$ cat config.mk
export PLATFORM = asap7
export DESIGN_NAME = demux_route_scheduler
export DESIGN_NICKNAME = d
export VERILOG_FILES = /design/src/rtl/demux_route_scheduler.sv
export SDC_FILE = /design/constraint.sdc
export NUM_CORES = 1
export LEC_CHECK = 0
export BUFFER_PORTS_ARGS = -buffer_cell BUFx2_ASAP7_75t_R
export CAP_MARGIN = 20
export CELL_PAD_IN_SITES_DETAIL_PLACEMENT = 1
export CELL_PAD_IN_SITES_GLOBAL_PLACEMENT = 2
export CORE_MARGIN = 1
export CORE_UTILIZATION = 43
export CORNER = BC
export CTS_BUF_LIST = BUFx4_ASAP7_75t_R BUFx8_ASAP7_75t_R
export CTS_CLUSTER_DIAMETER = 20
export DETAILED_ROUTE_END_ITERATION = 10
export GPL_TIMING_DRIVEN = 0
export PLACE_DENSITY = 0.95
export SYNTH_ARGS = -nofsm -noshare
export SYNTH_HDL_FRONTEND = slang
export SYNTH_SLANG_ARGS = --single-unit
$ cat constraint.sdc
# times in ps, capacitances in fF
create_clock -name clk -period 619 [get_ports clk]
set_clock_uncertainty 20 [all_clocks]
set_input_delay 61.9 -clock clk [delete_from_list [all_inputs] [get_ports clk]]
set_output_delay 61.9 -clock clk [all_outputs]
set_load 0.5 [all_outputs]
$ cat src/rtl/demux_route_scheduler.sv
// Feeder for the 1-to-4 demux: buffers {dest,data} words, issues one per cycle to a ready
// destination and drops a head word blocked past TIMEOUT. ROUTE_STATS_EN adds issue/drop counters.
module demux_route_scheduler #(
    parameter int DEPTH   = 4,
    parameter int TIMEOUT = 8,
    parameter int TW      = 4
) (
    input  logic                       clk,
    input  logic                       rst,
    input  logic                       in_valid,
    output logic                       in_ready,
    input  logic [1:0]                 in_data,
    input  logic [1:0]                 in_dest,
    input  logic [3:0]                 dst_ready,
    output logic [1:0]                 A,
    output logic [1:0]                 SEL,
    output logic                       a_valid,
    output logic                       drop,
    output logic [1:0]                 drop_dest,
    output logic [$clog2(DEPTH):0]     fifo_count
`ifdef ROUTE_STATS_EN
    ,
    output logic [31:0]                issue_cnt,
    output logic [7:0]                 drop_cnt
`endif
);

    localparam int AW = $clog2(DEPTH);
    localparam logic [AW:0] FULL_CNT = (AW+1)'(DEPTH);
    localparam logic [TW-1:0] TO_CNT = TW'(TIMEOUT);

    typedef enum logic [1:0] {
        S_IDLE  = 2'd0,
        S_ARB   = 2'd1,
        S_STALL = 2'd2
    } state_t;

    state_t          r_state;
    state_t          w_state_nxt;
    logic [3:0]      r_mem [DEPTH];
    logic [AW-1:0]   r_wr_ptr;
    logic [AW-1:0]   r_rd_ptr;
    logic [AW:0]     r_count;
    logic [AW:0]     w_count_nxt;
    logic [TW-1:0]   r_stall;
    logic [TW-1:0]   w_stall_nxt;
    logic [1:0]      r_a;
    logic [1:0]      r_sel;
    logic            r_a_valid;
    logic            r_drop;
    logic [1:0]      r_drop_dest;

    logic            w_full;
    logic            w_push;
    logic            w_pop;
    logic            w_issue;
    logic            w_drop;
    logic [3:0]      w_hd;
    logic [1:0]      w_hd_dest;
    logic [1:0]      w_hd_data;
    logic            w_hd_ready;

    assign w_full     = (r_count == FULL_CNT);
    assign w_push     = in_valid && !w_full;
    assign w_hd       = r_mem[r_rd_ptr];
    assign w_hd_dest  = w_hd[3:2];
    assign w_hd_data  = w_hd[1:0];
    assign w_hd_ready = dst_ready[w_hd_dest];
    assign w_pop      = w_issue || w_drop;

    always_comb begin
        w_count_nxt = r_count;
        case ({w_push, w_pop})
            2'b10:   w_count_nxt = r_count + (AW+1)'(1);
            2'b01:   w_count_nxt = r_count - (AW+1)'(1);
            default: w_count_nxt = r_count;
        endcase
    end

    // Next state looks at the post-edge occupancy so a word pushed while IDLE issues one edge later.
    always_comb begin
        w_state_nxt = r_state;
        w_issue     = 1'b0;
        w_drop      = 1'b0;
        w_stall_nxt = r_stall;
        case (r_state)
            S_IDLE: begin
                if (w_count_nxt != '0) w_state_nxt = S_ARB;
            end
            S_ARB: begin
                if (w_hd_ready) begin
                    w_issue     = 1'b1;
                    w_stall_nxt = '0;
                    w_state_nxt = (w_count_nxt != '0) ? S_ARB : S_IDLE;
                end else begin
                    w_stall_nxt = TW'(1);
                    w_state_nxt = S_STALL;
                end
            end
            S_STALL: begin
                if (w_hd_ready) begin
                    w_issue     = 1'b1;
                    w_stall_nxt = '0;
                    w_state_nxt = (w_count_nxt != '0) ? S_ARB : S_IDLE;
                end else if (TIMEOUT != 0 && r_stall == TO_CNT) begin
                    w_drop      = 1'b1;
                    w_stall_nxt = '0;
                    w_state_nxt = (w_count_nxt != '0) ? S_ARB : S_IDLE;
                end else if (r_stall != '1) begin
                    w_stall_nxt = r_stall + TW'(1);
                end
            end
            default: w_state_nxt = S_IDLE;
        endcase
    end

    always_ff @(posedge clk) begin
        if (rst) begin
            r_state     <= S_IDLE;
            r_wr_ptr    <= '0;
            r_rd_ptr    <= '0;
            r_count     <= '0;
            r_stall     <= '0;
            r_a         <= '0;
            r_sel       <= '0;
            r_a_valid   <= 1'b0;
            r_drop      <= 1'b0;
            r_drop_dest <= '0;
        end else begin
            r_state     <= w_state_nxt;
            r_count     <= w_count_nxt;
            r_stall     <= w_stall_nxt;
            r_drop      <= w_drop;
            r_drop_dest <= w_drop ? w_hd_dest : 2'd0;
            r_a_valid   <= w_issue;
            r_a         <= w_issue ? w_hd_data : 2'd0;
            if (w_issue) r_sel <= w_hd_dest;
            if (w_push) r_wr_ptr <= r_wr_ptr + AW'(1);
            if (w_pop) r_rd_ptr <= r_rd_ptr + AW'(1);
        end
    end

    always_ff @(posedge clk) begin
        if (w_push) r_mem[r_wr_ptr] <= {in_dest, in_data};
    end

`ifdef ROUTE_STATS_EN
    logic [3:0][7:0] r_issue_cnt;
    logic [7:0]      r_drop_cnt;

    always_ff @(posedge clk) begin
        if (rst) begin
            r_issue_cnt <= '0;
            r_drop_cnt  <= '0;
        end else begin
            if (w_issue) r_issue_cnt[w_hd_dest] <= r_issue_cnt[w_hd_dest] + 8'd1;
            if (w_drop && r_drop_cnt != 8'hFF) r_drop_cnt <= r_drop_cnt + 8'd1;
        end
    end

    assign issue_cnt = r_issue_cnt;
    assign drop_cnt  = r_drop_cnt;
`else
    // Statistics hardware is absent in this build.
`endif

    assign in_ready   = !w_full;
    assign A          = r_a;
    assign SEL        = r_sel;
    assign a_valid    = r_a_valid;
    assign drop       = r_drop;
    assign drop_dest  = r_drop_dest;
    assign fifo_count = r_count;

endmodule

## Word level (Yosys, flattened, before mapping)

Memories as Yosys holds them, arrays and structs flattened. A register that Yosys moved wholly into a read port is not among the register bits.
Index checks and enable logic that the tools add are counted.

- Register bits: 21
- Memory bits (writable): 16
- Input port bits: 11
- Output and inout port bits: 12
- Memories: 1

- Add/subtract/negate cells: 5
- $lt $le $gt $ge: 1
- Eq/ne operators: 10
- Muxes and demuxes: 23
- Bitwise operators: 2
- Reductions and logical operators: 11

Memories:

| name | words | bits a word | read ports | clocked after Yosys merged registers in | write ports | line | text |
|---|---|---|---|---|---|---|---|
| r_mem | 4 | 4 | 1 | 1 | 1 | 40 | `logic [3:0] r_mem [DEPTH];` |

Operator list:

| cell | count |
|---|---|
| 2-bit two-way mux | 6 |
| 4-bit two-way mux | 3 |
| 1-bit two-way mux | 10 |
| 4-bit != test (second input constant) | 2 |
| 4-bit one-hot mux with 2 select lines | 1 |
| 2-bit one-hot mux with 3 select lines | 1 |
| 3-bit one-hot mux with 2 select lines | 1 |
| 2-bit OR reduction | 3 |
| 2-bit by 1-bit adder with 2-bit output (second input constant) | 2 |
| 4-bit by 1-bit adder with 4-bit output (second input constant) | 1 |
| 2-bit by 1-bit equality test with 1-bit output (second input constant) | 2 |
| 2-bit equality test (second input constant) | 2 |
| 4-bit equality test (second input constant) | 1 |
| 2-bit AND reduction | 2 |
| 3-bit by 1-bit adder with 3-bit output (second input constant) | 1 |
| 3-bit equality test (second input constant) | 1 |
| 2-bit by 3-bit < comparator with 1-bit output (second input constant) | 1 |
| 3-bit != test (second input constant) | 1 |
| 3-bit nonzero test | 1 |
| 3-bit by 1-bit subtractor with 3-bit output (second input constant) | 1 |
| 1-bit binary-select mux with 2-bit select | 1 |
| 2-bit logical NOT | 1 |
| 2-bit != test (second input constant) | 1 |
| 1-bit inverter | 2 |
| 4 further kinds | 4 |

## Longest topological paths before layout

Gate-level depths: netlist of the first run.

- Depth in word-level cells: 12
- Depth in mapped cells: 9
- Mapped depth without buffers: 7

## Worst setup path before layout of the first run

Ideal clock, no wire load.

- Path type: register to register
- Start: register with a tool-made name
- End: register r_count[2], in the netlist fifo_count[2]
- Library setup time: 15.1 ps
- Data arrival time: 217.5 ps
- Data required time: 583.9 ps
- Setup slack: 366.4 ps
- Cell stages (with the launch flop): 10
- Buffers on the path: 2
- Cells stage by stage: DFFHQNx1 BUFx6f NAND2x1 OA211x2 BUFx3 OR3x1 AOI211x1 OR3x2 AND5x2 OA31x2

RTL lines:

| what | line | text |
|---|---|---|
| to (signal assigned) | 131 | `r_count <= w_count_nxt;` |
| to (decl) | 43 | `logic [AW:0] r_count;` |

==> flow_summary.ini, run 1 <==
[status]
outcome = completed

[placed_design]
gp_congestion = 0.520
place_ws_ps = 349
port_buffers = 22
dpl.hpwl_um = 382

[yosys]
syn_inst = 227
syn_nets = 238
ys_ff_latch = 39
yosysWarnings = 1
synth_cell_type_count = 30
async_reset_ff_share_pct = 0
avgSynthCellArea_um2 = 0.126
ys_seq_area_share_pct = 39.6
syn-cell-area_um2 = 28.7
synthFlopType = DFFHQNx1

[sta]
finalHoldViolations = 0
fmax_ghz = 3.71
post-route-period-util_pct = 43.6
setup_slack_ps = 349
max_slew_margin_pct = 85.8
rsz0062_at_grt = no
fin_crit_ps = 270
worstMarginPinSlew_ps = 45.3
finalSetupViolCount = 0
finalSetupTns_ps = 0
drv_slew = 0

[grt]
grt_pass1_vias = 1821
grt.overflow.total = 0
grt_pass1_wl_um = 814
grt.total_usage_pct = 6.31
grt_max_degree = 13

[route]
wl_um = 488
route.detailed.drc = 0
wl_m2_um = 219
wl_m4_um = 34
drt_iter0_drc = 20
wire_per_inst_um = 1.55
wl_m3_um = 215
ant_nets = 0
vias = 1945
avgViaCountPerCell = 6.17
drt_pass1_iterations = 3

[power]
seqPwrFrac_pct = 39.8
vdd.ir_drop.worst_v = 0.00284
switchingPower_uw = 160
p_clk_share_pct = 12.7
p_int_uw = 292
leakage_uw = 0.0202
pwr-share-comb_pct = 47.5
power_density_nw_per_um2 = 13800
swShare_pct = 35.4

[setup_path]
path_class = reg2reg
start_kind = flip-flop
crit_path_max_fanout = 5
cp.required_ps = 635
cp.arrival_ps = 286
critPathCaptureType = flip-flop

[die]
start_util_pct = 45.3
die_width_um = 10.2
chipHeight_um = 10.2
rows = 29
io-pin-count = 23
core_um2 = 63.4
fp.dieArea_um2 = 103

[clock_network]
hold_buffers = 0
cts_root_buffer = BUFx4
cts_buffers = 5
clockBufferDepth = 2
clock-sinks = 39
cts_setup_buffers = 0
cts_resized = 0
h-tree-depth = 2
clock_latency_ps = 42
cts.clk_slew.worst_paths_ps = 19
cts_tree = done

[cells_and_area]
num_antenna_cells = 0
drive_gt1_share_pct = 30.4
final_common_cell = DFFHQNx1
area_growth_pct = 14.1
final_cell_mix = DFFHQNx1 (39), INVx1 (34), BUFx2 (27)
fillCellCount = 443
layout.nets = 267

[flow_run]
max-cap-violations = 0

[min_path]
min_path_type = in2reg
## per-layer routing
| metal | part of all wire [%] | global-route usage (%) |
|---|---|---|
| M2 | 45 | 14.8 |
| M3 | 44 | 11.3 |
| M4 | 7.0 | 2.34 |
| M5 | 3.7 | 2.60 |
| M6 | 0 | 0 |
| M7 | 0 | 0 |
## Yosys cell counts, types with 2 or more instances
master    number  area (um^2)
OA211x2       14         1.63
NOR2x1        18         1.57
BUFx2          5        0.365
AND4x1         6        0.612
INVx1         34         1.49
XNOR2x2        5        0.802
NAND2x1       15         1.31
AO21x1        26         2.27
AOI21x1        3        0.350
AND2x2         9        0.787
NAND3x1        2        0.321
OA21x2         5        0.510
OR3x1         11        0.962
DFFHQNx1      39         11.4
OR4x1          2        0.204
BUFx3          3        0.262
OAI21x1        4        0.467
AND3x1        13         1.14
OR5x1          2        0.233
## cell families after synthesis
group                  share of synthesized area (%)
flip-flops                                      39.6
buffers and inverters                           7.87
AND/OR/NAND/NOR                                 26.9
AO/OA/AOI/OAI                                   22.9
XOR/XNOR                                        2.79
## worst max-delay path: stages (launching register included)
cell and delay (ps):
DFFHQNx1 49, INVx1 15, OA211x2 31, BUFx3 17, OR3x1 28, AOI211x1 24, OR3x2 25, AND5x2 31
OA31x2 21
## registers in the layout, summed over array words and instances, names as in the netlist, named ones only
signal and count:
r_rd_ptr 2, r_mem 16, drop 1, A 2, SEL 2, r_stall 4, fifo_count 3, a_valid 1
r_wr_ptr 2, drop_dest 2, r_state 2
## power by group through the flow
stage	Combinational, uW	Sequential [uW]	Clock (uW)
after CTS	216	181	58.5
final	215	180	57.5
after floorplan	191	182	0
after global placement	214	184	0
after detailed placement	215	185	0
after global routing	226	183	61.2
## stage by stage
stage                     total power [uW]  hold WS, ps  cells  instance area [um^2]  utilization, %
after floorplan                        372         23.6    227                  28.7               -
after global placement                 398         24.6    307                  32.0            50.5
after detailed placement               400         24.8    307                  32.0            50.5
after CTS                              455         15.1    315                  32.8            51.7
after global routing                   470         13.7    315                  32.8            51.7
final                                  453         15.0    315                  32.8            51.7
## path summary, 6_finish.rpt
kind	cells past startpoint	start	slack, ps	endpoint
worst max-delay path	8	flip-flop	349	fifo_count[2]
worst min-delay path	2	in_dest[0]	15	r_mem[2][2]
worst max register to register	8	flip-flop	349	fifo_count[2]
worst min register to register	2	r_mem[3][2]	25	r_mem[3][2]
## final cells by class
type | count | area (um^2) | area share [%]
plain buffers | 9 | 0.773 | 2.36
clock buffers | 6 | 0.612 | 1.87
flip-flops and latches | 39 | 11.4 | 34.7
clock inverters | 2 | 0.146 | 0.445
multi-input cells | 145 | 15.1 | 46.0
well taps | 58 | 1.69 | 5.16
inverters | 34 | 1.49 | 4.54
repair buffers | 22 | 1.60 | 4.90
Note: power is estimated with default switching activity, not from simulation.
==> inputs of run 2 (changes only) <==
--- a/config.mk
+++ b/config.mk
@@ -5,18 +5,19 @@
 export SDC_FILE = /design/constraint.sdc
 export NUM_CORES = 1
 export LEC_CHECK = 0
+export ABC_AREA = 1
 export BUFFER_PORTS_ARGS = -buffer_cell BUFx2_ASAP7_75t_R
 export CAP_MARGIN = 20
 export CELL_PAD_IN_SITES_DETAIL_PLACEMENT = 1
 export CELL_PAD_IN_SITES_GLOBAL_PLACEMENT = 2
 export CORE_MARGIN = 1
-export CORE_UTILIZATION = 43
+export CORE_UTILIZATION = 39
 export CORNER = BC
 export CTS_BUF_LIST = BUFx4_ASAP7_75t_R BUFx8_ASAP7_75t_R
 export CTS_CLUSTER_DIAMETER = 20
 export DETAILED_ROUTE_END_ITERATION = 10
 export GPL_TIMING_DRIVEN = 0
-export PLACE_DENSITY = 0.95
+export PLACE_DENSITY = 0.89
 export SYNTH_ARGS = -nofsm -noshare
 export SYNTH_HDL_FRONTEND = slang
 export SYNTH_SLANG_ARGS = --single-unit
==> constraint.sdc (replaced) <==
# times in ps, capacitances in fF
create_clock -name clk -period 250 [get_ports clk]
set_clock_uncertainty 20 [all_clocks]
set_input_delay 25 -clock clk [delete_from_list [all_inputs] [get_ports clk]]
set_output_delay 25 -clock clk [all_outputs]
set_load 0.5 [all_outputs]
==> flow_summary.ini, run 2 <==
[status]
outcome = finished, violations left
violations = negative setup slack

[clock_network]
cts_root_buffer = BUFx4
clockBufferDepth = 2
cts.clk_slew.worst_paths_ps = 18
clock-sinks = 39
cts_tree = done
cts_buffers = 5
clock_latency_ps = 43
h-tree-depth = 2

[route]
avgViaCountPerCell = 5.40
routed.top_layer = M5
vias = 1825
drt_pass1_iterations = 3
drt_iter0_drc = 16
wl_m3_um = 221
wl_m2_um = 194
wire_per_inst_um = 1.34
wl_um = 453
ant_nets = 0
route.detailed.drc = 0
wl_m4_um = 18

[die]
fp.dieArea_um2 = 110
rows = 31
chipHeight_um = 10.5
io-pin-count = 23
core_um2 = 70.5
die_width_um = 10.5
start_util_pct = 39.7

[setup_path]
critPathBufInv = 1
critical_path_depth = 12
critPathSlowestCell = DFFHQNx2
cp.required_ps = 266
reg2reg_depth = 12
start_kind = flip-flop
cp.arrival_ps = 276
crit_chain = BUFx6f, OAI21x1, NOR2x2, OAI21x1, AOI21x1, OAI21x1, NAND2x2, XOR2x1, OR2x2, OAI21x1, NOR2x1, AOI21x1
path_class = reg2reg
r2r_slack_ps = -10
r2r_end = r_state[0]
cp_slowest_stage_delay_ps = 51
cp_top_family = compound AO/OA/AOI/OAI gates
crit_path_max_fanout = 7
crit_top_cell = OAI21x1
cp-endpoint = r_state[0]
critPathCaptureType = flip-flop

[cells_and_area]
final_area_um2 = 33.6
num_antenna_cells = 0
area_growth_pct = 19.9
drive_gt1_share_pct = 35.5
layout.nets = 286
largest_register_ffs = 16
final_cell_mix = DFFHQNx1 (38), INVx1 (37), BUFx2 (34)
final_common_cell = DFFHQNx1
top_register = r_mem

[yosys]
synth_top_area_cell = DFFHQNx1
netlist.area_leader.share_pct = 40.6
syn-cell-area_um2 = 28.0
syn_inst = 229
ys_seq_area_share_pct = 40.6
synth_cell_type_count = 26
yosysWarnings = 1
avgSynthCellArea_um2 = 0.122
syn_nets = 240
synthFlopType = DFFHQNx1
ys_ff_latch = 39
async_reset_ff_share_pct = 0
ys_top_cells_by_area = DFFHQNx1 (41%), NOR2x1 (9.1%), OA21x2 (7.3%), NAND2x1 (6.9%), INVx1 (5.9%)
synthTopCellsByCount = DFFHQNx1 (39), INVx1 (38), NOR2x1 (29)
yosysMostFrequentCell = DFFHQNx1

[power]
leakage_uw = 0.0209
power_density_nw_per_um2 = 33400
vdd.ir_drop.worst_v = 0.00477
power.total_uw = 1120

[sta]
finalHoldViolations = 0
max_slew_margin_pct = 80.8
worstMarginPinSlew_ps = 61.4
fmax_ghz = 3.84
fin_crit_ps = 260
post-route-period-util_pct = 104
holdWs_ps = 1.01
drv_slew = 0
rsz0062_at_grt = yes
setup_slack_ps = -10.2
finalSetupViolCount = 7

[placed_design]
placed_area_um2 = 31.4
dpl.hpwl_um = 355
gp_congestion = 0.526
port_buffers = 21

[grt]
grt_pass1_vias = 1907
grt.total_usage_pct = 5.48
grt_max_degree = 14
grt.overflow.total = 0
grt_pass1_wl_um = 783

[flow_run]
max-cap-violations = 0

[min_path]
min_path_type = in2reg
[run 2: how the worst min path moves through the flow]
stage | from | to | cells after the start
after floorplan | in_data[0] | r_mem[3][0] | 1
after global placement | rst | r_stall[2] | 2
after detailed placement | rst | r_stall[2] | 2
after CTS | in_dest[0] | r_mem[2][2] | 4
after global routing | in_dest[0] | r_mem[2][2] | 4
final | in_dest[0] | r_mem[2][2] | 4
[run 2: layer usage]
layer,vias up,track usage (%)
M7,-,0
M6,0,0
M5,0,2.29
M4,17,1.51
M3,39,11.6
M2,961,11.2
M1,808,-
[run 2: kinds of logic (layout without fill, tap and decap cells)]
group / count (synthesis) / count (layout) / share of synthesized area [%]
compound gates: 61 / 61 / 22.7
xor+xnor: 4 / 4 / 2.45
buf+inv: 45 / 92 / 8.27
flops: 39 / 39 / 40.6
simple gates: 80 / 80 / 26.0
[run 2: worst register-to-register path, delay by kind of cell (launching register included)]
kind,cells,stage delay [ps]
flip-flops,1,51
AND/OR/NAND/NOR,4,59
AO/OA/AOI/OAI,6,79
XOR/XNOR,1,25
buffers and inverters,1,21
[run 2: timing repair]
item                                    4_1_cts  5_1_grt
pin swaps                                     3        2
resized for setup                             2        0
setup buffers                                 5        1
endpoints found under the hold margin        25        0
hold buffers                                 12        0
endpoints found under the setup margin        9        9
[run 2: power breakdown]
group | total [uW] | switching, uW | internal, uW | leakage [uW]
logic | 540 | 276 | 264 | 0.0142
clock network | 140 | 85.4 | 54.8 | 0.000544
registers | 440 | 59.0 | 381 | 0.00617
[run 2: final cells by class]
cell class                      instances  area [um^2]
Fill cell                             491         36.9
Clock buffer                            5        0.510
Timing Repair Buffer                   39         2.93
Inverter                               42         1.97
Clock inverter                          3        0.233
Sequential cell                        39         11.4
Tap cell                               62         1.81
Multi-Input combinational cell        145         14.4
Buffer                                  3        0.365
[run 2: metrics by stage]
step,instances,setup WS [ps],utilization (%),setup TNS [ps]
finish,338,-10.2,47.7,-31.9
CTS,337,-12.4,47.5,-41.3
floorplan,229,-12.6,-,-37.5
global placement,312,-28.0,44.6,-136
global route,338,-20.0,47.7,-101
detailed placement,312,-31.6,44.6,-156
==> inputs of run 3 (changes only) <==
==> constraint.sdc (replaced) <==
# times in ps, capacitances in fF
create_clock -name clk -period 280 [get_ports clk]
set_clock_uncertainty 20 [all_clocks]
set_input_delay 28 -clock clk [delete_from_list [all_inputs] [get_ports clk]]
set_output_delay 28 -clock clk [all_outputs]
set_load 0.5 [all_outputs]
==> flow_summary.ini, run 3 (synthesis gave the netlist of run 2 again) <==
[clock_network]
cts_root_buffer = BUFx4
cts.clk_slew.worst_paths_ps = 21
cts_tree = done
clock_latency_ps = 43
clock-sinks = 39
cts_buffers = 5
clockBufferDepth = 2
h-tree-depth = 2

[setup_path]
critPathCaptureType = flip-flop
crit_path_max_fanout = 8
cp.required_ps = 294
cp.arrival_ps = 280
start_kind = flip-flop
path_class = reg2reg

[cells_and_area]
layout.nets = 287
fillCellCount = 499
final_cell_mix = DFFHQNx1 (38), INVx1 (38), BUFx2 (34)
top_register = r_mem
drive_gt1_share_pct = 34.7
area_growth_pct = 20.1
num_antenna_cells = 0
largest_register_ffs = 16

[power]
power_density_nw_per_um2 = 29900
p_clk_share_pct = 13.1
vdd.ir_drop.worst_v = 0.00459
switchingPower_uw = 379
p_int_uw = 627
leakage_uw = 0.0211
seqPwrFrac_pct = 39.2
pwr-share-comb_pct = 47.7
swShare_pct = 37.6

[route]
avgViaCountPerCell = 5.47
drt_pass1_iterations = 3
wire_per_inst_um = 1.35
vias = 1853
drt_iter0_drc = 27
ant_nets = 0
wl_m3_um = 215
route.detailed.drc = 0
wl_um = 457
wl_m2_um = 206
wl_m4_um = 17

[sta]
post-route-period-util_pct = 94.9
finalHoldViolations = 0
rsz0062_at_grt = no
fmax_ghz = 3.76
worstMarginPinSlew_ps = 63.9
setup_slack_ps = 14.2
finalSetupViolCount = 0
holdWs_ps = 3.63
fin_crit_ps = 266
drv_slew = 0
max_slew_margin_pct = 80.0

[flow_run]
max-cap-violations = 0

[grt]
grt_max_degree = 15
grt_pass1_wl_um = 783
grt.overflow.total = 0
grt.total_usage_pct = 5.43
grt_pass1_vias = 1870

[placed_design]
port_buffers = 21
gp_congestion = 0.518
place_ws_ps = -3.81
dpl.hpwl_um = 357

[die]
start_util_pct = 39.7
rows = 31
chipHeight_um = 10.5
io-pin-count = 23
die_width_um = 10.5
core_um2 = 70.5
fp.dieArea_um2 = 110

[min_path]
min_from = in_data[0]
min_path_type = in2reg

[status]
outcome = completed
run 3: cell count changes in the layout (fill, tap and decap cells not counted):
cell,delta
INVx2,-2
INVx4,+2
AND3x1,+1
AND3x2,-1
BUFx3,+1
INVx1,+1
INVx3,-1
INVx5,-1
INVx6,+1
NOR2x1,+1
NOR2x2,-1
run 3: layout make-up:
class / instances / area, um^2 / area share (%)
Inverter: 42 / 1.95 / 5.80
Buffer: 3 / 0.365 / 1.08
Clock inverter: 3 / 0.292 / 0.866
Multi-Input combinational cell: 145 / 14.3 / 42.6
Clock buffer: 5 / 0.510 / 1.52
Timing Repair Buffer: 40 / 3.02 / 8.96
Tap cell: 62 / 1.81 / 5.37
Sequential cell: 39 / 11.4 / 33.8
run 3: routing by layer:
layer	up-vias	GRT usage [%]	share of wire, %
M2	984	12.0	45
M5	0	2.03	4.2
M6	0	0	0
M7	-	0	0
M1	808	-	-
M4	19	1.47	3.7
M3	42	10.9	47
run 3: repair_timing:
action / 4_1_cts / 5_1_grt
setup buffers: 1 / 6
endpoints found under the setup margin: 1 / 1
hold buffers: 12 / 0
hold endpoints to repair: 22 / 0
gates resized for setup: 1 / 0
pin swaps: 1 / 3
run 3: worst max-delay path, cell delays in order (launching register included):
cell      delay (ps)
DFFHQNx2          52
BUFx6f            21
OAI21x1           11
NOR2x1            13
NOR2x2            11
INVx1              9
AOI21x1           14
OAI21x1           16
NAND2x2           18
XOR2x1            25
OAI21x1           12
OAI21x1           13
NOR2x1            11
AOI21x1           10
run 3: power groups by stage:
stage	logic [uW]	clock network, uW	registers (uW)
after floorplan	397	0	398
after global placement	447	0	402
after detailed placement	451	0	404
after CTS	460	135	395
after global routing	506	140	399
final	480	132	394
run 3: stage by stage:
| step | std cells | utilization, % | cell area, um^2 | setup TNS (ps) | total power (uW) |
|---|---|---|---|---|---|
| 2_1_floorplan | 229 | - | 28.0 | 0 | 796 |
| 3_3_place_gp | 312 | 44.5 | 31.4 | -1.04 | 849 |
| 3_5_place_dp | 312 | 44.5 | 31.4 | -3.81 | 855 |
| 4_1_cts | 333 | 47.0 | 33.1 | 0 | 990 |
| 5_1_grt | 339 | 47.7 | 33.7 | 0 | 1050 |
| 6_report | 339 | 47.7 | 33.7 | 0 | 1010 |
run 3: path summary, 6_finish.rpt:
path	end	slack, ps	cells after the start
setup / recovery	r_state[0]	14	13
setup reg to reg	r_state[0]	14	13
hold reg to reg	r_mem[3][1]	25	2
hold / removal	r_mem[3][0]	4	4
